[src/rtl/bus_sequencer_pkg.sv]
// Shared types and constants for the bus sequencer.
// Select code values and the FSM state encoding.
package bus_sequencer_pkg;

  localparam int SELW = 3;

  localparam logic [SELW-1:0] SRC_A  = 3'd0;
  localparam logic [SELW-1:0] SRC_B  = 3'd1;
  localparam logic [SELW-1:0] SRC_IN = 3'd2;

  localparam logic [SELW-1:0] DST_A   = 3'd0;
  localparam logic [SELW-1:0] DST_B   = 3'd1;
  localparam logic [SELW-1:0] DST_OUT = 3'd2;

  typedef enum logic [1:0] {
    ST_IDLE  = 2'd0,
    ST_DRIVE = 2'd1,
    ST_LATCH = 2'd2
  } state_t;

endpackage

[src/rtl/bus_sequencer_cmd_fifo.sv]
// Command FIFO: power-of-2 depth, separate count.
// Head entry is visible combinationally on rdata.
module cmd_fifo #(
  parameter int DEPTH = 4,
  parameter int W     = 6,
  localparam int AW   = $clog2(DEPTH),
  localparam int CW   = AW + 1
) (
  input  logic          clk,
  input  logic          rst_n,
  input  logic          push,
  input  logic          pop,
  input  logic [W-1:0]  wdata,
  output logic [W-1:0]  rdata,
  output logic          full,
  output logic          empty,
  output logic [CW-1:0] count
);

  logic [W-1:0]  mem_q [DEPTH];
  logic [AW-1:0] wptr_q, wptr_d;
  logic [AW-1:0] rptr_q, rptr_d;
  logic [CW-1:0] cnt_q, cnt_d;
  logic          do_push, do_pop;

  assign full    = (cnt_q == CW'(DEPTH));
  assign empty   = (cnt_q == '0);
  assign count   = cnt_q;
  assign rdata   = mem_q[rptr_q];
  assign do_push = push & ~full;
  assign do_pop  = pop & ~empty;

  // Next pointer and occupancy values.
  always_comb begin
    wptr_d = wptr_q;
    rptr_d = rptr_q;
    cnt_d  = cnt_q;
    if (do_push) wptr_d = wptr_q + AW'(1);
    if (do_pop)  rptr_d = rptr_q + AW'(1);
    unique case ({do_push, do_pop})
      2'b10:   cnt_d = cnt_q + CW'(1);
      2'b01:   cnt_d = cnt_q - CW'(1);
      default: cnt_d = cnt_q;
    endcase
  end

  // Pointer and count registers.
  always_ff @(posedge clk or negedge rst_n) begin
    if (!rst_n) begin
      wptr_q <= '0;
      rptr_q <= '0;
      cnt_q  <= '0;
    end else begin
      wptr_q <= wptr_d;
      rptr_q <= rptr_d;
      cnt_q  <= cnt_d;
    end
  end

  // Storage; contents are don't-care while empty.
  always_ff @(posedge clk) begin
    if (do_push) mem_q[wptr_q] <= wdata;
  end

endmodule

[src/rtl/bus_sequencer.sv]
// Register-transfer sequencer: queues commands and
// drives datapath selects/enables in two phases.
module bus_sequencer
  import bus_sequencer_pkg::*;
#(
  parameter int DEPTH = 4,
  parameter int SELW  = bus_sequencer_pkg::SELW
) (
  input  logic            clk,
  input  logic            rst,
  input  logic            cmd_valid,
  output logic            cmd_ready,
  input  logic [SELW-1:0] cmd_src,
  input  logic [SELW-1:0] cmd_dst,
  input  logic            halt,
  output logic [SELW-1:0] selsrc,
  output logic            srcen,
  output logic [SELW-1:0] seldst,
  output logic            dsten,
  output logic            busy,
  output logic            done,
  output logic            err
);

  localparam int CW = $clog2(DEPTH) + 1;

  logic [2*SELW-1:0] head;
  logic [SELW-1:0]   head_src, head_dst;
  logic              full, empty;
  logic [CW-1:0]     count;
  logic              push, pop, legal;

  state_t          state_q, state_d;
  logic [SELW-1:0] selsrc_q, selsrc_d;
  logic [SELW-1:0] seldst_q, seldst_d;
  logic            srcen_q, srcen_d;
  logic            dsten_q, dsten_d;
  logic            done_q, done_d;
  logic            err_q, err_d;
  logic            rdy_q, rdy_d;

  cmd_fifo #(
    .DEPTH (DEPTH),
    .W     (2*SELW)
  ) u_fifo (
    .clk   (clk),
    .rst_n (rst),
    .push  (push),
    .pop   (pop),
    .wdata ({cmd_src, cmd_dst}),
    .rdata (head),
    .full  (full),
    .empty (empty),
    .count (count)
  );

  assign head_src  = head[2*SELW-1:SELW];
  assign head_dst  = head[SELW-1:0];
  assign legal     = (head_src <= SELW'(SRC_IN)) &&
                     (head_dst <= SELW'(DST_OUT));
  assign cmd_ready = rdy_q & ~full;
  assign push      = cmd_valid & cmd_ready;
  assign pop       = ~empty & ~halt &
                     ((state_q == ST_IDLE) ||
                      (state_q == ST_LATCH));
  assign busy      = (state_q != ST_IDLE) | (count != '0);

  assign selsrc = selsrc_q;
  assign seldst = seldst_q;
  assign srcen  = srcen_q;
  assign dsten  = dsten_q;
  assign done   = done_q;
  assign err    = err_q;

  // Next state and next registered outputs.
  always_comb begin
    state_d  = state_q;
    selsrc_d = selsrc_q;
    seldst_d = seldst_q;
    srcen_d  = 1'b0;
    dsten_d  = 1'b0;
    done_d   = 1'b0;
    err_d    = 1'b0;
    rdy_d    = 1'b1;
    unique case (state_q)
      ST_IDLE: begin
        if (pop) begin
          if (legal) begin
            state_d  = ST_DRIVE;
            selsrc_d = head_src;
            seldst_d = head_dst;
            srcen_d  = 1'b1;
          end else begin
            err_d = 1'b1;
          end
        end
      end
      ST_DRIVE: begin
        state_d = ST_LATCH;
        srcen_d = 1'b1;
        dsten_d = 1'b1;
      end
      ST_LATCH: begin
        done_d  = 1'b1;
        state_d = ST_IDLE;
        if (pop) begin
          if (legal) begin
            state_d  = ST_DRIVE;
            selsrc_d = head_src;
            seldst_d = head_dst;
            srcen_d  = 1'b1;
          end else begin
            err_d = 1'b1;
          end
        end
      end
      default: state_d = ST_IDLE;
    endcase
  end

  // FSM state and output registers.
  always_ff @(posedge clk or negedge rst) begin
    if (!rst) begin
      state_q  <= ST_IDLE;
      selsrc_q <= '0;
      seldst_q <= '0;
      srcen_q  <= 1'b0;
      dsten_q  <= 1'b0;
      done_q   <= 1'b0;
      err_q    <= 1'b0;
      rdy_q    <= 1'b0;
    end else begin
      state_q  <= state_d;
      selsrc_q <= selsrc_d;
      seldst_q <= seldst_d;
      srcen_q  <= srcen_d;
      dsten_q  <= dsten_d;
      done_q   <= done_d;
      err_q    <= err_d;
      rdy_q    <= rdy_d;
    end
  end

endmodule

[config.mk]
export PLATFORM = ihp-sg13g2
export DESIGN_NAME = bus_sequencer
export DESIGN_NICKNAME = d
export VERILOG_FILES = /design/src/rtl/bus_sequencer_pkg.sv /design/src/rtl/bus_sequencer_cmd_fifo.sv /design/src/rtl/bus_sequencer.sv
export SDC_FILE = /design/constraint.sdc
export NUM_CORES = 1
export LEC_CHECK = 0
export BUFFER_PORTS_ARGS = -buffer_cell sg13g2_buf_1
export CORE_AREA = 18 18 95 136
export CTS_CLUSTER_SIZE = 8
export DETAILED_ROUTE_END_ITERATION = 6
export DIE_AREA = 0 0 113 154
export MAX_ROUTING_LAYER = Metal4
export PLACE_DENSITY_LB_ADDON = 0.15
export SETUP_SLACK_MARGIN = 0.05
export SYNTH_ARGS = -nofsm -noshare
export SYNTH_HDL_FRONTEND = slang
export SYNTH_SLANG_ARGS = --single-unit
[constraint.sdc]
create_clock -name clk -period 1.6 [get_ports clk]
set_input_delay 0.16 -clock clk [delete_from_list [all_inputs] [get_ports clk]]
set_output_delay 0.16 -clock clk [all_outputs]
set_load 0.005 [all_outputs]
==> flow_metrics.py, run 1 <==
metrics = {
    "run_status": {
        "outcome": "finished, final reports clean",
    },
    "critical_path": {
        "crit_start": "u_fifo.rptr_q[0]",
        "crit_chain": "mux4_1 > nand2_1 > nand3_1 > or2_1 > mux2_1",
        "worstSetupPathType": "reg2reg",
        "worstPathMaxFanout": 8,
        "crit_path_top_delay_cell": "dfrbpq_1",
        "cp_data_required_time_ns": 1.71,
        "worst-path-buf-inv": 0,
        "max_stage_delay_ns": 0.38,
        "crit_arrival_ns": 1.50,
        "critPathTopFamily": "multiplexers",
        "cp-start-kind": "register",
        "end_kind": "register",
        "r2r-start": "u_fifo.rptr_q[0]",
    },
    "sta": {
        "relSlewSlack_pct": 83.8,
        "fmax_mhz": 722,
        "finalSetupViolCount": 0,
        "grt_setup_unrepaired": "no",
        "worst-slew-pin-transition_ns": 0.406,
        "fin_crit_sh_pct": 86.6,
        "min_period_ns": 1.39,
        "fin_setup_tns_ns": 0,
        "hold_violations": 0,
        "fin_skew_ns": 0.00431,
        "slew_violations": 0,
        "drv_fanout": 0,
    },
    "cells_and_area": {
        "syn2layout_area_growth_pct": 11.9,
        "fillerInstances": 523,
        "drive_above_1_share_pct": 5.88,
        "post-route-cell-area_sq_um": 3820,
        "nNetsFinal": 195,
        "fin_util_pct": 44.1,
        "num_antenna_cells": 0,
    },
    "hold_path": {
        "hold_start": "cmd_src[1]",
        "min_path_type": "in2reg",
    },
    "power_and_ir_drop": {
        "power.density_nw_per_um2": 944,
        "peakVddDrop_uv": 4180,
        "leakagePower_uw": 0.318,
    },
    "detailed_routing": {
        "vias_per_cell": 5.70,
        "drtIter0Drc": 53,
        "wl_metal4_um": 68,
        "drt-metal2-wl_um": 2680,
        "wl_per_cell_um": 26.5,
        "final_antenna_net_count": 0,
        "num_vias": 1066,
        "wl_metal3_um": 2210,
        "dr.pass1.iters": 3,
        "wl_um": 4960,
        "drc_errors": 0,
    },
    "cts": {
        "cts_resized": 0,
        "clock_path_buffers": 2,
        "cts_buffers": 9,
        "clock_sinks": 44,
        "cts_tree": "done",
        "clock_latency_ns": 0.23,
        "clk_pin_slew_worst_paths_ns": 0.04,
        "postCtsSetupBuffers": 0,
        "cts_max_level": 3,
        "cts_hold_buf": 0,
        "root_buffer": "buf_4",
    },
    "placed_design": {
        "place_area_sq_um": 3670,
        "hpwl_um": 3700,
        "gp_congestion": 0.572,
        "portBuffers": 21,
    },
    "floorplanning": {
        "fp.dieW_um": 113,
        "die_area_sq_um": 17400,
        "ios": 22,
        "n_tap_cell": 0,
        "rows": 30,
        "fp.coreArea_sq_um": 8650,
        "initial_utilization_pct": 39.4,
        "die_y_um": 154,
    },
    "synthesis": {
        "synth-seq-area-share_pct": 63.2,
        "netlist.area_leader.share_pct": 63.2,
        "synth_top_cell_by_area": "dfrbpq_1",
        "synth_xor_area_share_pct": 2.98,
        "synthMuxAreaShare_pct": 20.5,
        "synth_compound_area_share_pct": 1.22,
        "ys_ff_latch": 44,
        "synth_comb_area_leader": "multiplexers",
        "yosysWarnings": 1,
        "synth-main-ff-cell": "dfrbpq_1",
        "synthTopCellsByArea": "dfrbpq_1 (63%), mux2_1 (15%), mux4_1 (5.6%)",
        "synth-simple-area-share_pct": 8.29,
        "synth.avg_cell_area_sq_um": 25.9,
        "synth.distinct_cells": 25,
        "netlist_area_sq_um": 3410,
        "synth_cells": 132,
    },
    "global_route": {
        "grt_max_degree": 9,
        "antenna_found_initial": 0,
        "grt_pass1_vias": 1228,
        "grt-ovfl-total": 0,
        "grt_pass1_wl_um": 8140,
        "grt_use_total_pct": 6.23,
    },
    "run": {
        "max_cap_viol_count": 0,
    },
}
[final cells by class]
cell class	instances	area, sq um	area share [%]
flip-flops and latches	44	2160	56.5
multi-input cells	76	1120	29.5
repair buffers	25	181	4.75
tie cells	25	181	4.75
clock buffers	9	131	3.42
clock inverters	4	21.8	0.570
inverters	4	21.8	0.570
[cell usage after synthesis (all sizes together) (4+ instances only)]
cell / number
and2: 4
inv: 4
dfrbpq: 44
buf: 7
mux4: 5
mux2: 28
xnor2: 6
nor2: 6
nand2: 7
[cell families after synthesis]
| family | Yosys count |
|---|---|
| AND/OR/NAND/NOR | 32 |
| AO/OA/AOI/OAI | 4 |
| XOR/XNOR | 7 |
| multiplexers | 33 |
| other | 1 |
| flip-flops | 44 |
| buffers and inverters | 11 |
[cells in the final DEF (no fill, tap or decap), drive strengths merged, types with 4 or more instances in the layout]
master and n:
dfrbpq 44, buf 34, mux2 28, tiehi 25, inv 8, nand2 7, nor2 6, xnor2 6
mux4 5, and2 4
[final timing paths]
check	to	cells after the start	slack (ns)
setup / recovery	seldst[0]	5	0.21
setup reg to reg	seldst[0]	5	0.21
min in group asynchronous	rdy_q	1	0.27
hold / removal	u_fifo.mem_q[3][4]	2	0.16
hold reg to reg	seldst[2]	1	0.27
max in group asynchronous	seldst[0]	2	1.04
[flip-flops by register name, indices dropped and copies added (netlist names), 2 cells and up]
| register | cells |
|---|---|
| seldst | 3 |
| selsrc | 3 |
| state_q | 2 |
| u_fifo.count | 3 |
| u_fifo.mem_q | 24 |
| u_fifo.rptr_q | 2 |
| u_fifo.wptr_q | 2 |
[stage by stage]
stage               hold WS [ns]  total power, uW  instances  worst slack (ns)
finish                     0.160             3610        187             0.214
floorplan                  0.249             3020        156             0.520
global placement           0.261             3160        174             0.220
global route               0.144             3810        187             0.117
detailed placement         0.267             3190        174             0.223
CTS                        0.151             3640        187             0.198
[power breakdown]
part           switching, uW  total (uW)  internal [uW]
Sequential               218        2360           2140
Clock                    240         455            214
Combinational            284         789            505
Total                    742        3610           2860
[per-layer routing]
layer | share of wire, % | track usage, %
Metal2 | 54 | 11.5
Metal3 | 45 | 6.90
Metal4 | 1.4 | 0.0805
Metal5 | 0 | -
(Power assumes the default switching activity.)
==> run 2, diff against run 1 <==
Settings changed: GPL_TIMING_DRIVEN from default to 0, PLACE_DENSITY_LB_ADDON 0.15 to default.
==> flow_metrics.py, run 2 (synthesis results as in run 1) <==
metrics = {
    "cts": {
        "root_buffer": "buf_4",
        "clock_latency_ns": 0.23,
        "cts_hold_buf": 0,
        "clock_path_buffers": 2,
        "cts_resized": 0,
        "postCtsSetupBuffers": 0,
        "clock_sinks": 44,
        "cts_max_level": 3,
        "cts_tree": "done",
        "cts_buffers": 9,
        "clk_pin_slew_worst_paths_ns": 0.04,
    },
    "critical_path": {
        "cp_data_required_time_ns": 1.70,
        "crit_chain": "nor3_1 > nor3_1 > nand2b_1 > o21ai_1 > xnor2_1",
        "r2r-start": "u_fifo.count[0]",
        "worst-path-buf-inv": 0,
        "crit_arrival_ns": 1.30,
        "critPathTopFamily": "simple AND/OR/NAND/NOR gates",
        "r2r_slack_ns": 0.40,
        "cp-start-kind": "register",
        "reg2reg_to": "u_fifo.count[1]",
        "critPathMostFrequentCell": "nor3_1",
        "worstSetupPathType": "reg2reg",
        "r2r_cells": 5,
        "worstPathMaxFanout": 5,
        "max_stage_delay_ns": 0.35,
        "path_depth": 5,
        "end_kind": "register",
        "crit_path_top_delay_cell": "nor3_1",
    },
    "detailed_routing": {
        "wl_um": 5010,
        "final_antenna_net_count": 0,
        "wl_per_cell_um": 26.0,
        "dr.pass1.iters": 4,
        "num_vias": 1089,
        "drc_errors": 0,
        "drtIter0Drc": 55,
        "vias_per_cell": 5.64,
    },
    "hold_path": {
        "min_path_type": "in2reg",
        "hold_start": "cmd_dst[1]",
        "min_path_cells": 2,
        "min_to": "u_fifo.mem_q[2][1]",
    },
    "sta": {
        "finalSetupViolCount": 0,
        "hold-worst-slack_ns": 0.160,
        "worst-slew-pin-transition_ns": 0.417,
        "fmax_mhz": 833,
        "slew_violations": 0,
        "relSlewSlack_pct": 83.4,
        "fin_crit_sh_pct": 75.0,
        "hold_violations": 0,
        "grt_setup_unrepaired": "no",
        "fin_setup_tns_ns": 0,
        "min_period_ns": 1.20,
        "drv_fanout": 0,
        "fin_skew_ns": 0.00486,
    },
    "global_route": {
        "grt_use_total_pct": 6.09,
        "metal2_usage_pct": 11.4,
        "grt_pass1_vias": 1197,
        "grtUsagemetal4_pct": 0,
        "grt-ovfl-total": 0,
        "busiest_layer": "Metal2",
        "antenna_found_initial": 0,
        "use_metal3_pct": 6.71,
        "grt_max_degree": 9,
        "grt_pass1_wl_um": 8020,
    },
    "cells_and_area": {
        "num_antenna_cells": 0,
        "drive_above_1_share_pct": 8.81,
        "layout_commonest_cell": "dfrbpq_1",
        "most-common-layout-cells": "dfrbpq_1 (44), mux2_1 (28), buf_1 (25), tiehi (25), buf_4 (10)",
        "syn2layout_area_growth_pct": 14.7,
        "largest_reg_flops": 24,
        "nNetsFinal": 201,
        "largest_register": "u_fifo.mem_q",
    },
    "floorplanning": {
        "fp.dieW_um": 113,
        "rows": 30,
        "initial_utilization_pct": 39.4,
        "n_tap_cell": 0,
        "die_area_sq_um": 17400,
        "die_y_um": 154,
        "ios": 22,
        "fp.coreArea_sq_um": 8650,
    },
    "placed_design": {
        "hpwl_um": 3800,
        "portBuffers": 21,
        "gp_congestion": 0.588,
    },
    "power_and_ir_drop": {
        "power.density_nw_per_um2": 940,
        "leakagePower_uw": 0.316,
        "peakVddDrop_uv": 6700,
    },
    "run_status": {
        "outcome": "finished, final reports clean",
    },
    "run": {
        "max_cap_viol_count": 0,
    },
}
==> run 2: worst max path at each step <==
stage	start	slack, ns	endpoint
floorplan	u_fifo.rptr_q[0]	0.52	seldst[0]
global placement	u_fifo.rptr_q[1]	0.43	seldst[0]
detailed placement	u_fifo.rptr_q[1]	0.42	seldst[0]
CTS	u_fifo.count[0]	0.40	u_fifo.count[2]
global route	u_fifo.count[0]	0.28	u_fifo.count[2]
finish	u_fifo.count[0]	0.40	u_fifo.count[1]
==> run 2: layout make-up <==
| cell class | instances | area (sq um) |
|---|---|---|
| flip-flops and latches | 44 | 2160 |
| clock inverters | 4 | 21.8 |
| repair buffers | 24 | 174 |
| tie cells | 25 | 181 |
| clock buffers | 9 | 131 |
| inverters | 4 | 21.8 |
| multi-input cells | 76 | 1120 |
| plain buffers | 7 | 103 |
| fillers | 511 | 4740 |
==> run 2: power breakdown <==
group	internal [uW]	total, uW	switching (uW)
Sequential	2140	2320	177
Combinational	568	910	343
Clock	214	446	232
==> run 2: per-stage QoR <==
step	cells	setup WS (ns)	utilization (%)	power (uW)	area (sq um)
3_5_place_dp	180	0.417	43.5	3270	3760
4_1_cts	193	0.396	45.2	3720	3910
5_1_grt	193	0.284	45.2	3880	3910
2_1_floorplan	156	0.520	-	3020	3590
3_3_place_gp	177	0.434	43.2	3200	3740
6_report	193	0.400	45.2	3680	3910
==> run 2: layer usage <==
metal   part of all wire [%]  up-vias  wire length [um]
Metal1                     -      589                 -
Metal2                    55      486              2740
Metal3                    44       14              2220
Metal4                   1.1        0                55
Metal5                     0        -                 0
==> run 3, diff against run 2 <==
Settings changed: ABC_AREA from default to 1, CORE_AREA 18 18 95 136 to 18 18 97 139, DIE_AREA 0 0 113 154 to 0 0 115 157.
Clock period 1.6 ns to 1.06 ns, I/O delays scaled along.
==> flow_metrics.py, run 3 <==
metrics = {
    "run_status": {
        "outcome": "complete, but fails checks",
        "violations": "negative setup slack",
    },
    "synthesis": {
        "synth-main-ff-cell": "dfrbpq_1",
        "yosysWarnings": 1,
        "synth_cells": 210,
        "synthMuxAreaShare_pct": 0.501,
        "synth_top_cell_by_area": "dfrbpq_1",
        "synth.avg_cell_area_sq_um": 17.3,
        "synth_xor_area_share_pct": 2.00,
        "synth-simple-area-share_pct": 22.6,
        "ys_ff_latch": 44,
        "netlist_area_sq_um": 3620,
        "netlist.area_leader.share_pct": 59.5,
        "synth-seq-area-share_pct": 59.5,
        "synth_compound_area_share_pct": 7.76,
        "synth.distinct_cells": 22,
        "synthTopCellsByArea": "dfrbpq_1 (59%), nand2_1 (11%), o21ai_1 (7.3%)",
        "yosys-top-cells-count": "nand2_1 (55), dfrbpq_1 (44), o21ai_1 (29), inv_1 (19), nand3_1 (15)",
        "yosysMostFrequentCell": "nand2_1",
        "synth_comb_area_leader": "simple AND/OR/NAND/NOR gates",
    },
    "floorplanning": {
        "die_area_sq_um": 18100,
        "fp.coreArea_sq_um": 9220,
        "n_tap_cell": 0,
        "die_y_um": 157,
        "fp.dieW_um": 115,
        "ios": 22,
        "initial_utilization_pct": 39.3,
        "rows": 31,
    },
    "cells_and_area": {
        "largest_register": "u_fifo.mem_q",
        "layout_commonest_cell": "buf_1",
        "syn2layout_area_growth_pct": 32.4,
        "most-common-layout-cells": "buf_1 (47), nand2_1 (44), dfrbpq_1 (40)",
        "fin_util_pct": 52.0,
        "drive_above_1_share_pct": 22.6,
        "num_antenna_cells": 0,
        "nNetsFinal": 322,
        "largest_reg_flops": 24,
    },
    "critical_path": {
        "critPathMostFrequentCell": "buf_16",
        "r2r_cells": 14,
        "end_kind": "register",
        "max_stage_delay_ns": 0.21,
        "crit_end": "seldst[0]",
        "r2r_slack_ns": -0.12,
        "crit_start": "u_fifo.rptr_q[0]",
        "crit_path_top_delay_cell": "dfrbpq_2",
        "crit_arrival_ns": 1.30,
        "r2r-start": "u_fifo.rptr_q[0]",
        "crit_chain": "buf_16 > buf_16 > inv_8 > buf_16 > buf_16 > nor2_2 > nand2b_1 > o21ai_1 > nand2_1 > nand2_2 > nand3_1 > buf_4 > nand2_2 > nand2_1",
        "worstPathMaxFanout": 8,
        "reg2reg_to": "seldst[0]",
        "cp-start-kind": "register",
        "worst-path-buf-inv": 6,
        "critPathTopFamily": "buffers and inverters",
        "cp_data_required_time_ns": 1.17,
        "path_depth": 14,
        "worstSetupPathType": "reg2reg",
    },
    "sta": {
        "relSlewSlack_pct": 91.1,
        "slew_violations": 0,
        "worst_slack_ns": -0.121,
        "fin_setup_tns_ns": -0.910,
        "worst-slew-pin-transition_ns": 0.224,
        "fin_skew_ns": 0.00626,
        "drv_fanout": 0,
        "hold_violations": 0,
        "finalSetupViolCount": 9,
        "min_period_ns": 1.18,
        "fmax_mhz": 847,
        "grt_setup_unrepaired": "yes",
        "fin_crit_sh_pct": 111,
        "hold-worst-slack_ns": 0.0986,
    },
    "power_and_ir_drop": {
        "peakVddDrop_uv": 9460,
        "p_seq_share_pct": 54.1,
        "p_switching_uw": 1670,
        "power.density_nw_per_um2": 1340,
        "pwr-share-clk_pct": 10.6,
        "power_uw": 6420,
        "p_int_uw": 4750,
        "pwr-share-comb_pct": 35.3,
        "leakagePower_uw": 0.305,
        "p_sw_share_pct": 26.0,
    },
    "global_route": {
        "grt-ovfl-total": 0,
        "grt_pass1_vias": 1645,
        "antenna_found_initial": 0,
        "metal2_usage_pct": 13.3,
        "grt_pass1_wl_um": 9570,
        "grt_use_total_pct": 6.98,
        "grt_max_degree": 9,
        "use_metal3_pct": 7.48,
        "busiest_layer": "Metal2",
        "grtUsagemetal4_pct": 0,
    },
    "cts": {
        "clock_latency_ns": 0.23,
        "cts_max_level": 3,
        "clk_pin_slew_worst_paths_ns": 0.04,
        "cts_hold_buf": 0,
        "cts_buffers": 9,
        "cts_tree": "done",
        "clock_sinks": 44,
        "root_buffer": "buf_4",
        "clock_path_buffers": 2,
    },
    "placed_design": {
        "hpwl_um": 4310,
        "portBuffers": 21,
        "gp_congestion": 0.562,
    },
    "detailed_routing": {
        "drc_errors": 0,
        "num_vias": 1603,
        "drtIter0Drc": 79,
        "final_antenna_net_count": 0,
        "wl_per_cell_um": 19.4,
        "wl_um": 6090,
        "vias_per_cell": 5.11,
        "dr.pass1.iters": 4,
    },
    "run": {
        "max_cap_viol_count": 0,
    },
    "hold_path": {
        "min_path_type": "in2reg",
    },
}
-- run 3: timing repair --
item                                   in CTS  in global routing
pin swaps                                  20                 20
resized for setup                          40                 23
endpoints found under the hold margin       0                  0
setup buffers                              31                  7
setup endpoints to repair                  37                 37
-- run 3: per-stage QoR --
step	instance area, sq um	setup slack, ns	std cells
5_1_grt	4800	-0.212	314
6_report	4800	-0.121	314
3_3_place_gp	3950	-0.207	255
3_5_place_dp	4020	-0.611	265
2_1_floorplan	3800	-0.000159	234
4_1_cts	4620	-0.117	309
-- run 3: cell type report --
type / count / area [sq um]
Fill cell: 533 / 4430
Clock inverter: 4 / 21.8
Timing Repair Buffer: 67 / 753
Inverter: 21 / 143
Buffer: 7 / 142
Multi-Input combinational cell: 137 / 1260
Clock buffer: 9 / 131
Tie cell: 25 / 181
Sequential cell: 44 / 2160
-- run 3: worst min path at each step --
stage	cells after the start	from	end	slack, ns
floorplan	0	rst	done	0.20
global placement	1	state_q[1]	state_q[1]	0.25
detailed placement	1	state_q[1]	state_q[1]	0.26
CTS	3	cmd_src[2]	u_fifo.mem_q[1][5]	0.1
global route	3	cmd_src[1]	u_fifo.mem_q[1][4]	0.08
finish	3	cmd_src[0]	u_fifo.mem_q[2][3]	0.1
-- run 3: kinds of logic after synthesis --
| logic type | Yosys count |
|---|---|
| flops | 44 |
| other cells | 1 |
| buf+inv | 28 |
| compound gates | 31 |
| mux | 1 |
| simple gates | 100 |
| xor+xnor | 5 |
-- run 3: worst min-delay path, stage by stage --
cell     delay (ns)
buf_1          0.05
inv_1          0.07
o21ai_1        0.06
-- run 3: routing by layer --
| metal | up-vias | wire length [um] |
|---|---|---|
| Metal5 | - | 0 |
| Metal4 | 0 | 218 |
| Metal3 | 25 | 2420 |
| Metal2 | 690 | 3450 |
| Metal1 | 888 | - |
-- run 3: power by group through the flow --
stage | Sequential [uW] | Clock (uW) | Combinational [uW]
floorplan | 3420 | 0 | 1160
global placement | 3470 | 0 | 1440
detailed placement | 3480 | 0 | 1510
CTS | 3470 | 708 | 2020
global route | 3530 | 772 | 2500
finish | 3470 | 683 | 2260
